<file path="config.mk">
export PLATFORM = asap7
export DESIGN_NAME = rr_arbiter8_flat
export DESIGN_NICKNAME = d
export VERILOG_FILES = /design/src/rtl/rr_arbiter8_if.sv /design/src/rtl/rr_arbiter8.sv /design/src/flat_wrapper.sv
export SDC_FILE = /design/constraint.sdc
export NUM_CORES = 1
export LEC_CHECK = 0
export BUFFER_PORTS_ARGS = -buffer_cell BUFx4_ASAP7_75t_R
export CAP_MARGIN = 10
export CORE_MARGIN = 0.75
export CORE_UTILIZATION = 59
export CORNER = TC
export DETAILED_ROUTE_END_ITERATION = 10
export GPL_TIMING_DRIVEN = 0
export HOLD_SLACK_MARGIN = 12.0
export PLACE_DENSITY_LB_ADDON = 0.3
export SLEW_MARGIN = 5
export SYNTH_ARGS = -nofsm -noshare
export SYNTH_HDL_FRONTEND = slang
export SYNTH_SLANG_ARGS = --single-unit
</file>
<file path="constraint.sdc">
# times in ps, capacitances in fF
create_clock -name clk -period 410 [get_ports clk]
set_input_delay 82 -clock clk [delete_from_list [all_inputs] [get_ports clk]]
set_output_delay 82 -clock clk [all_outputs]
set_load 5 [all_outputs]
</file>
<file path="src/rtl/rr_arbiter8_if.sv">
// rr_arbiter8_if: request/grant bundle between the requesters and the arbiter.
//   en        : arbitration enable (gates new grants only)
//   req[7:0]  : one request bit per requester
//   rel       : release strobe from the current owner
//   gnt[7:0]  : one-hot grant, zero when idle
//   gnt_idx   : binary index of the owner (drives the 3x8 select decoder)
//   gnt_valid : grant active
//   timeout   : one-cycle pulse when a grant is forcibly released
// master = requester side, slave = arbiter side.
interface rr_arbiter8_if;
  logic       en;
  logic [7:0] req;
  logic       rel;
  logic [7:0] gnt;
  logic [2:0] gnt_idx;
  logic       gnt_valid;
  logic       timeout;

  modport master (output en, req, rel, input gnt, gnt_idx, gnt_valid, timeout);
  modport slave  (input en, req, rel, output gnt, gnt_idx, gnt_valid, timeout);
endinterface

</file>
<file path="src/rtl/rr_arbiter8.sv">
// rr_arbiter8: 8-way round-robin arbiter with hold timeout.
//   clk  : rising-edge clock
//   rst  : synchronous active-high reset
//   bus  : rr_arbiter8_if.slave (en/req/rel in, gnt/gnt_idx/gnt_valid/timeout out)
// A grant is held until the owner pulses rel, drops its request, or has held
// it for MAX_HOLD cycles. After every release the arbiter spends one cycle in
// IDLE, and the released owner becomes lowest priority for the next round.
// All outputs come straight from registers.
module rr_arbiter8 #(
  parameter int MAX_HOLD = 16,
  parameter int HOLD_W   = 8
) (
  input logic         clk,
  input logic         rst,
  rr_arbiter8_if.slave bus
);

  localparam logic [0:0] S_IDLE  = 1'b0;
  localparam logic [0:0] S_GRANT = 1'b1;

  logic [0:0]        state;
  logic [2:0]        ptr;
  logic [2:0]        idx_q;
  logic [7:0]        gnt_q;
  logic              tmo_q;
  logic [HOLD_W-1:0] hold;
  logic [2:0]        win;
  logic              rel_norm;
  logic              rel_force;

  // Rotating priority scan: offset 0 from ptr is highest priority. Walking
  // offsets from 7 down to 0 lets the closest set bit overwrite the others.
  always_comb begin
    win = ptr;
    for (int k = 7; k >= 0; k--) begin
      if (bus.req[ptr + 3'(k)]) win = ptr + 3'(k);
    end
  end

  // rel beats request drop beats timeout; only the last one flags timeout.
  assign rel_norm  = bus.rel || !bus.req[idx_q];
  assign rel_force = (hold == HOLD_W'(MAX_HOLD - 1));

  always_ff @(posedge clk) begin
    if (rst) begin
      state <= S_IDLE;
      ptr   <= '0;
      idx_q <= '0;
      gnt_q <= '0;
      tmo_q <= 1'b0;
      hold  <= '0;
    end else begin
      tmo_q <= 1'b0;
      case (state)
        S_IDLE: begin
          if (bus.en && |bus.req) begin
            state <= S_GRANT;
            idx_q <= win;
            gnt_q <= 8'b1 << win;
            hold  <= '0;
          end
        end
        default: begin
          if (rel_norm || rel_force) begin
            state <= S_IDLE;
            gnt_q <= '0;
            ptr   <= idx_q + 3'd1;
            tmo_q <= !rel_norm;
          end else begin
            hold <= hold + HOLD_W'(1);
          end
        end
      endcase
    end
  end

  // gnt_idx keeps the last owner while idle; gnt/gnt_valid mark it stale.
  assign bus.gnt       = gnt_q;
  assign bus.gnt_idx   = idx_q;
  assign bus.gnt_valid = (state == S_GRANT);
  assign bus.timeout   = tmo_q;

endmodule
</file>
<file path="src/flat_wrapper.sv">
// flat-port wrapper written by rule: the top's interface ports become plain ports
module rr_arbiter8_flat 
#(
  parameter int MAX_HOLD = 16,
  parameter int HOLD_W   = 8
)
  (clk, rst, bus_en, bus_req, bus_rel, bus_gnt, bus_gnt_idx, bus_gnt_valid, bus_timeout);
  rr_arbiter8_if bus_i ();
  input logic clk;
  input logic rst;
  input wire logic [$bits(bus_i.en)-1:0] bus_en;
  input wire logic [$bits(bus_i.req)-1:0] bus_req;
  input wire logic [$bits(bus_i.rel)-1:0] bus_rel;
  output wire logic [$bits(bus_i.gnt)-1:0] bus_gnt;
  output wire logic [$bits(bus_i.gnt_idx)-1:0] bus_gnt_idx;
  output wire logic [$bits(bus_i.gnt_valid)-1:0] bus_gnt_valid;
  output wire logic [$bits(bus_i.timeout)-1:0] bus_timeout;
  assign bus_i.en = bus_en;
  assign bus_i.req = bus_req;
  assign bus_i.rel = bus_rel;
  assign bus_gnt = bus_i.gnt;
  assign bus_gnt_idx = bus_i.gnt_idx;
  assign bus_gnt_valid = bus_i.gnt_valid;
  assign bus_timeout = bus_i.timeout;
  rr_arbiter8 #(.MAX_HOLD(MAX_HOLD), .HOLD_W(HOLD_W)) u_core (.clk(clk), .rst(rst), .bus(bus_i));
endmodule
</file>
==> flow_summary.toml, run 1 <==
[finish]
diodes = 0
multi_input_area_um2 = 21.2
regArea_um2 = 7.00
stdcell_count = 336
area_growth_pct = 13.6
fill_cells = 290
drive_gt1_share_pct = 41.9
nets = 298

[clock_tree]
ctsResizeCount = 0
ctsHoldBuffers = 0
htree_levels = 1
path_clk_slew_ps = 39
cts_buffers = 3
post-cts-setup-buffer-count = 0
clockBufferDepth = 2
cts_root_buffer = "BUFx2"
clkLatencyLatePin_ps = 49
cts_tree = "done"
clock-sinks = 24

[timing]
fin_tns_setup_ps = 0
finalMaxSlewViolations = 0
fin_skew_ps = 4.39
max_freq_mhz = 2590
timing.final.crit_share_pct = 94.2
worst_pin_slew_ps = 74.8
maxSlewHeadroom_pct = 76.6
fin_crit_ps = 386
rsz0062_at_grt = "no"
report.final.hold_viol_count = 0
setup_viol = 0

[run]
cap_violations = 0

[power]
p_sw_uw = 105
p_seq_share_pct = 30.5
combinationalPowerShare_pct = 59.1
swShare_pct = 39.6
internal_power_uw = 160
power.density_nw_per_um2 = 7580
ir_worst_vdd_v = 0.00149
p_total_uw = 264
clkPwrFrac_pct = 10.3
p_leak_uw = 0.0313

[synth]
synthTopCellsByArea = "DFFHQNx1 (23%), OA211x2 (9.9%), NAND2x1 (6.6%)"
synthCells = 257
synthFlopType = "DFFHQNx1"
syn-mean-instance-area_um2 = 0.119
synth_fp_nets = 269
synth.lib_cells_used.distinct = 37
yosysSeqAreaShare_pct = 22.8
async_flop_share_pct = 0
mappedNetlistArea_um2 = 30.7
ys_ff_latch = 24
netlist.area_leader.share_pct = 22.8
synth_top_cell_by_area = "DFFHQNx1"
yosys_warnings = 1

[global_routing]
overflow = 0
grt_pass1_wl_um = 967
grt.total_usage_pct = 9.59
grt_pass1_vias = 2249
grt_max_degree = 13

[setup_path]
endpoint_kind = "register"
path_buf_inv = 2
worstSetupPathType = "register to register"
required_ps = 447
slowest_stage = "DFFHQNx1"
rr_startpoint = "u_core.ptr[1]$_SDFFE_PP0P_"
crit_path_max_fanout = 10
crit_family = "compound AO/OA/AOI/OAI gates"
endpoint = "u_core.bus.gnt[3]$_SDFFE_PP0P_"
r2r-end = "u_core.bus.gnt[3]$_SDFFE_PP0P_"
rr_worst_depth = 9
crit_chain = "BUFx12f, BUFx3, OA211x2, OR3x1, OAI21x1, AO221x2, AND5x1, OA31x2, AO32x2"
cp_slowest_stage_delay_ps = 69
cp.depth = 9
startpoint = "u_core.ptr[1]$_SDFFE_PP0P_"
critPathLaunchType = "register"
reg2reg_setup_slack_ps = 24
cp.arrival_ps = 423

[placed_design]
portBuffers = 24
gp_congestion = 0.539
dp.cells = 333
post-dp-hpwl_um = 469

[floorplan]
start_util_pct = 60.9
io_pins = 25
core-area_um2 = 50.4
die_x_um = 8.71
dieArea_um2 = 75.9
die_h_um = 8.71
row_count = 26

[route]
drtIter0Drc = 35
drtAntennaViolNets = 0
post_drt_via_cell_ratio = 7.52
wl_m4_um = 60
wl_m2_um = 225
wl_per_cell_um = 1.74
vias = 2527
drcViolationCount = 0
drt-total-wl_um = 586
dr.pass1.iters = 4
wl_m3_um = 290

[run_status]
status = "finished, final reports clean"

[worst_hold_path]
min_path_type = "input pin to register"
min-delay-start = "rst"
==> registers in the layout, summed over array words and instances, names as in the netlist <==
| name | cells |
|---|---|
| u_core.ptr | 3 |
| u_core.bus.gnt_idx | 3 |
| u_core.bus.gnt | 8 |
| u_core.hold | 8 |
| u_core.bus.timeout | 1 |
| u_core.bus.gnt_valid | 1 |
==> cells in the final DEF, fill, tap and decap left out, drive strengths merged, types with 2 or more instances in the layout <==
cell / n
NOR2: 8
XOR2: 6
NAND3: 2
OR5: 4
AO32: 8
AND2: 17
NAND2: 24
INV: 28
XNOR2: 6
OR2: 3
AND4: 6
NOR3: 2
AOI21: 4
AND5: 3
OR4: 9
AND3: 7
OR3: 18
BUF: 38
AO21: 10
AO221: 5
OA211: 26
DFFHQN: 24
OA31: 2
OA21: 13
OAI21: 7
==> Yosys cell counts, types with 2 or more instances <==
library cell,instances
AND2x2,15
AND2x4,2
AND3x1,7
AND4x1,6
AND5x1,3
AO21x1,10
AO221x1,4
AO32x1,4
AO32x2,4
AOI21x1,4
BUFx12f,2
BUFx2,4
BUFx3,5
DFFHQNx1,24
INVx1,26
INVx2,2
NAND2x1,23
NAND3x1,2
NOR2x1,8
NOR3x1,2
OA211x2,26
OA21x2,13
OA31x2,2
OAI21x1,7
OR2x2,3
OR3x1,18
OR4x1,9
OR5x1,4
XNOR2x2,5
XOR2x2,6
==> final cells by class <==
type | instances | area share [%]
plain buffers | 11 | 3.59
clock buffers | 3 | 0.627
inverters | 28 | 3.59
multi-input cells | 194 | 60.8
flip-flops and latches | 24 | 20.1
well taps | 52 | 4.35
repair buffers | 24 | 7.02
==> metrics by stage <==
step	hold slack, ps	cell area [um^2]	worst slack (ps)	util [%]
after detailed placement	63.6	34.7	11.0	68.8
after global placement	63.0	34.7	15.3	68.8
final	47.1	34.9	23.8	69.2
after floorplan	64.5	30.7	41.6	-
after global routing	45.6	34.9	11.6	69.2
after CTS	48.1	34.9	27.8	69.2
==> worst min-delay path by stage <==
stage                                           end  cells after the start
floorplan               u_core.hold[3]$_SDFFE_PP0P_                      2
global placement     u_core.bus.gnt[0]$_SDFFE_PP0P_                      2
detailed placement   u_core.bus.gnt[2]$_SDFFE_PP0P_                      2
CTS                 u_core.bus.gnt_valid$_SDFF_PP0_                      2
global route        u_core.bus.gnt_valid$_SDFF_PP0_                      2
finish              u_core.bus.gnt_valid$_SDFF_PP0_                      2
==> power by group through the flow <==
stage | combinational [uW] | clock, uW | sequential (uW)
2_1_floorplan | 132 | 0 | 83.5
3_3_place_gp | 154 | 0 | 84.0
3_5_place_dp | 155 | 0 | 84.0
4_1_cts | 156 | 26.9 | 80.8
5_1_grt | 163 | 28.9 | 81.0
6_report | 156 | 27.4 | 80.7
==> kinds of logic (layout without fill, tap and decap cells) <==
logic type / Yosys count / count (layout) / synth area share, %
AO/OA/AOI/OAI: 79 / 79 / 30.5
XOR/XNOR: 12 / 12 / 6.32
buffers and inverters: 39 / 66 / 8.17
flip-flops: 24 / 24 / 22.8
AND/OR/NAND/NOR: 103 / 103 / 32.2
==> per-layer routing <==
metal,up-vias,part of all wire (%),track usage [%]
M5,0,1.5,1.18
M7,-,0,0
M2,1349,38,23.1
M6,0,0,0
M1,1003,-,-
M4,19,10,2.25
M3,156,49,19.5
(Power assumes the default switching activity.)
==> run 2: changes to the inputs <==
CORE_UTILIZATION = 50   (was 59)
==> run 2 against run 1 <==
  * Register-to-register slack about the same
  * Sequential power about the same
  * Count of clock-buffer cells in the layout unchanged
  * Power up 0.18%
  * Global-route usage down 0.98 points
  * First-iteration DRC count up 120%
==> flow_summary.toml, run 2 (synthesized netlist as in run 1, its figures left out) <==
[floorplan]
io_pins = 25
die_h_um = 9.34
die_x_um = 9.34
core-area_um2 = 59.2
row_count = 28
dieArea_um2 = 87.2
start_util_pct = 51.9

[clock_tree]
ctsHoldBuffers = 0
ctsResizeCount = 0
clkLatencyLatePin_ps = 50
path_clk_slew_ps = 40
cts_tree = "done"
cts_root_buffer = "BUFx2"
clock-sinks = 24
htree_levels = 1
cts_buffers = 3
clockBufferDepth = 2
post-cts-setup-buffer-count = 0

[worst_hold_path]
hold-path-cell-count = 2
min-delay-start = "rst"
worstHoldEndpoint = "u_core.bus.gnt_valid$_SDFF_PP0_"
min_path_type = "input pin to register"

[run_status]
status = "finished, final reports clean"

[route]
drt-total-wl_um = 599
wl_per_cell_um = 1.76
vias = 2465
post_drt_via_cell_ratio = 7.25
drtAntennaViolNets = 0
drtIter0Drc = 78
dr.pass1.iters = 4
drcViolationCount = 0

[setup_path]
cp.arrival_ps = 424
critPathLaunchType = "register"
cp.depth = 9
crit_path_max_fanout = 10
worstSetupPathType = "register to register"
slowest_stage = "DFFHQNx1"
required_ps = 448
r2r-end = "u_core.bus.gnt[7]$_SDFFE_PP0P_"
crit_family = "compound AO/OA/AOI/OAI gates"
endpoint_kind = "register"
rr_startpoint = "u_core.ptr[1]$_SDFFE_PP0P_"
crit_chain = "BUFx12f, BUFx3, OA211x2, OR3x1, OAI21x1, AO221x2, AND5x1, OA31x2, AO32x2"
path_buf_inv = 2
cp_slowest_stage_delay_ps = 70
rr_worst_depth = 9
reg2reg_setup_slack_ps = 24

[timing]
fin_skew_ps = 4.52
finalMaxSlewViolations = 0
rsz0062_at_grt = "no"
fin_crit_ps = 386
whs_ps = 44.7
fin_tns_setup_ps = 0
max_freq_mhz = 2590
maxSlewHeadroom_pct = 76.0
setup_ws_ps = 23.7
timing.final.crit_share_pct = 94.2
worst_pin_slew_ps = 76.7
report.final.hold_viol_count = 0
setup_viol = 0

[power]
p_leak_uw = 0.0313
power.density_nw_per_um2 = 7570
p_total_uw = 265
ir_worst_vdd_v = 0.00140

[global_routing]
grt_max_degree = 13
overflow = 0
gr-usage-m4_pct = 2.16
grt_pass1_vias = 2195
use_m3_pct = 17.6
m2_usage_pct = 20.3
grt_pass1_wl_um = 990
grt.total_usage_pct = 8.61
grt.busiest_layer = "M2"

[finish]
drive_gt1_share_pct = 41.9
diodes = 0
layout_common_cells = "INVx1 (26), OA211x2 (26), BUFx4 (24), DFFHQNx1 (24), NAND2x1 (23)"
area_growth_pct = 14.0
nets = 298

[placed_design]
pre_cts_ws_ps = 13.3
post-dp-hpwl_um = 487
portBuffers = 24
gp_congestion = 0.566

[run]
cap_violations = 0
## run 2: cell counts in the layout (fill, tap and decap cells not counted)
Identical to the previous run, type by type.
## run 2: worst max-delay path by stage
| stage | startpoint | to |
|---|---|---|
| 2_1_floorplan | u_core.bus.gnt_idx[0]$_SDFFE_PP0P_ | u_core.hold[7]$_SDFFE_PP0P_ |
| 3_3_place_gp | bus_req[2] | u_core.hold[7]$_SDFFE_PP0P_ |
| 3_5_place_dp | bus_req[2] | u_core.hold[7]$_SDFFE_PP0P_ |
| 4_1_cts | u_core.ptr[1]$_SDFFE_PP0P_ | u_core.bus.gnt[7]$_SDFFE_PP0P_ |
| 5_1_grt | u_core.ptr[1]$_SDFFE_PP0P_ | u_core.bus.gnt[7]$_SDFFE_PP0P_ |
| 6_report | u_core.ptr[1]$_SDFFE_PP0P_ | u_core.bus.gnt[7]$_SDFFE_PP0P_ |
## run 2: area by class of cell
class                   count  area, um^2
plain buffers              11        1.25
clock buffers               3       0.219
fillers                   354        24.2
inverters                  28        1.25
multi-input cells         194        21.2
flip-flops and latches     24        7.00
well taps                  56        1.63
repair buffers             24        2.45
## run 2: metrics by stage
step | std cells | util [%] | instance area (um^2)
after detailed placement | 337 | 58.8 | 34.8
final | 340 | 59.1 | 35.0
after CTS | 340 | 59.1 | 35.0
after global routing | 340 | 59.1 | 35.0
after floorplan | 257 | - | 30.7
after global placement | 337 | 58.8 | 34.8
## run 2: routing by layer
layer / wire, um / vias up
M7: 0 / -
M6: 0 / 0
M5: 10 / 0
M4: 51 / 16
M3: 297 / 134
M2: 240 / 1313
M1: - / 1002
## run 2: where the power goes
| part | switching [uW] | internal, uW | leakage [uW] |
|---|---|---|---|
| Combinational | 81.7 | 74.8 | 0.0258 |
| Sequential | 3.47 | 77.2 | 0.00530 |
| Clock | 20.1 | 7.69 | 0.000205 |
## run 2: worst reg2reg max path: stages, from the launching register on
cell,delay [ps]
DFFHQNx1,70
BUFx12f,28
BUFx3,29
OA211x2,40
OR3x1,40
OAI21x1,18
AO221x2,37
AND5x1,48
OA31x2,36
AO32x2,29
==> run 3: changes to the inputs <==
CELL_PAD_IN_SITES_DETAIL_PLACEMENT = 1   (was default)
CELL_PAD_IN_SITES_GLOBAL_PLACEMENT = 2   (was default)
CORE_UTILIZATION = 38   (was 50)
==> run 3 against run 2 <==
  * Die area is 26% higher
  * Sequential cell count stayed put
  * Register-to-register slack lost 6 ps
  * Combinational power barely moved
  * Via count is 1.9% higher
  * Maximum frequency down 1.5%
  * Setup slack worse by 5.7 ps
  * Final cell count up 3.2%
  * Sequential power hardly changed
  * Non-clock buffer count did not move
  * Sequential share of layout area shrank 0.23 points
  * Power rose by 2.7%
  * Largest cell class unchanged
  * Highest routed layer unchanged
==> flow_summary.toml, run 3 (synthesized netlist as in run 1, its figures left out) <==
[finish]
multi_input_area_um2 = 21.2
fill_cells = 527
area_growth_pct = 15.3
nets = 298
stdcell_count = 351
drive_gt1_share_pct = 42.1
layout_common_cells = "INVx1 (26), OA211x2 (26), BUFx4 (24), DFFHQNx1 (24), NAND2x1 (23)"
regArea_um2 = 7.00
diodes = 0
fin_area_um2 = 35.4

[placed_design]
portBuffers = 24
place_area_um2 = 35.1
pre_cts_ws_ps = 9.67
dp.cells = 347
gp_congestion = 0.574
post-dp-hpwl_um = 544

[worst_hold_path]
worstHoldEndpoint = "u_core.bus.gnt_valid$_SDFF_PP0_"
hold-path-cell-count = 2
min-delay-start = "rst"
min_path_type = "input pin to register"

[clock_tree]
htree_levels = 1
path_clk_slew_ps = 42
cts_buffers = 3
ctsHoldBuffers = 0
clock-sinks = 24
post-cts-setup-buffer-count = 0
clockBufferDepth = 2
clkLatencyLatePin_ps = 51
cts_root_buffer = "BUFx2"
cts_tree = "done"
ctsResizeCount = 0

[power]
p_total_uw = 272
ir_worst_vdd_v = 0.00152
p_leak_uw = 0.0315
power.density_nw_per_um2 = 7680

[timing]
setup_viol = 0
maxSlewHeadroom_pct = 76.4
max_freq_mhz = 2550
rsz0062_at_grt = "no"
setup_ws_ps = 17.9
fin_tns_setup_ps = 0
fin_crit_ps = 392
worst_pin_slew_ps = 75.6
finalMaxSlewViolations = 0
report.final.hold_viol_count = 0
fin_skew_ps = 4.58
timing.final.crit_share_pct = 95.6

[setup_path]
critPathLaunchType = "register"
r2r-end = "u_core.bus.gnt[5]$_SDFFE_PP0P_"
rr_startpoint = "u_core.ptr[1]$_SDFFE_PP0P_"
worstSetupPathType = "register to register"
cp.arrival_ps = 431
endpoint_kind = "register"
required_ps = 449
rr_worst_depth = 9
crit_path_max_fanout = 10
reg2reg_setup_slack_ps = 18

[route]
drtAntennaViolNets = 0
drt-total-wl_um = 676
drcViolationCount = 0
dr.pass1.iters = 3
wl_per_cell_um = 1.93
post_drt_via_cell_ratio = 7.16
drtIter0Drc = 94
vias = 2512

[floorplan]
die_h_um = 10.5
die_x_um = 10.5
row_count = 33
io_pins = 25
dieArea_um2 = 110
start_util_pct = 38.4
core-area_um2 = 79.9

[global_routing]
grt_max_degree = 14
overflow = 0
grt.total_usage_pct = 7.54
grt_pass1_wl_um = 1070
grt_pass1_vias = 2292

[run_status]
status = "finished, final reports clean"

[run]
cap_violations = 0
-- run 3: cell count changes in the layout (fill, tap and decap cells not counted), sizes merged --
cell  change
BUF       +1
-- run 3: worst max-delay path, cell delays in order, from the launching register on --
cell      delay (ps)
DFFHQNx1          70
BUFx12f           28
BUFx3             28
OA211x2           40
OR3x1             39
OAI21x1           18
AO221x2           38
AND5x1            47
OA31x2            37
AO32x2            29
-- run 3: how the worst max path moves through the flow --
stage | start | cells past startpoint | endpoint | slack, ps
after detailed placement | bus_req[2] | 9 | u_core.hold[7]$_SDFFE_PP0P_ | 10
after floorplan | u_core.bus.gnt_idx[0]$_SDFFE_PP0P_ | 8 | u_core.hold[7]$_SDFFE_PP0P_ | 42
after CTS | u_core.ptr[1]$_SDFFE_PP0P_ | 9 | u_core.bus.gnt[5]$_SDFFE_PP0P_ | 20
after global placement | bus_req[2] | 9 | u_core.hold[7]$_SDFFE_PP0P_ | 11
final | u_core.ptr[1]$_SDFFE_PP0P_ | 9 | u_core.bus.gnt[5]$_SDFFE_PP0P_ | 18
after global routing | u_core.ptr[1]$_SDFFE_PP0P_ | 10 | u_core.bus.gnt[3]$_SDFFE_PP0P_ | 8
-- run 3: layout make-up --
class | count | area share (%)
repair buffers | 24 | 6.92
well taps | 66 | 5.43
plain buffers | 11 | 3.54
clock buffers | 4 | 0.947
inverters | 28 | 3.54
multi-input cells | 194 | 59.9
flip-flops and latches | 24 | 19.8
-- run 3: routing by layer --
| layer | routed length (um) | global-route usage (%) | part of all wire [%] |
|---|---|---|---|
| M2 | 291 | 18.1 | 43 |
| M3 | 336 | 15.4 | 50 |
| M4 | 37 | 1.47 | 5.5 |
| M5 | 11 | 1.46 | 1.6 |
| M6 | 0 | 0 | 0 |
| M7 | 0 | 0 | 0 |
-- run 3: where the power goes --
part	internal (uW)	switching [uW]
Combinational	74.8	83.2
Clock	12.0	21.4
Sequential	77.2	3.52
-- run 3: metrics by stage --
step	hold WS, ps	util (%)
4_1_cts	42.2	44.3
3_3_place_gp	63.2	43.9
5_1_grt	40.5	44.3
2_1_floorplan	64.5	-
6_report	43.3	44.3
3_5_place_dp	63.8	43.9
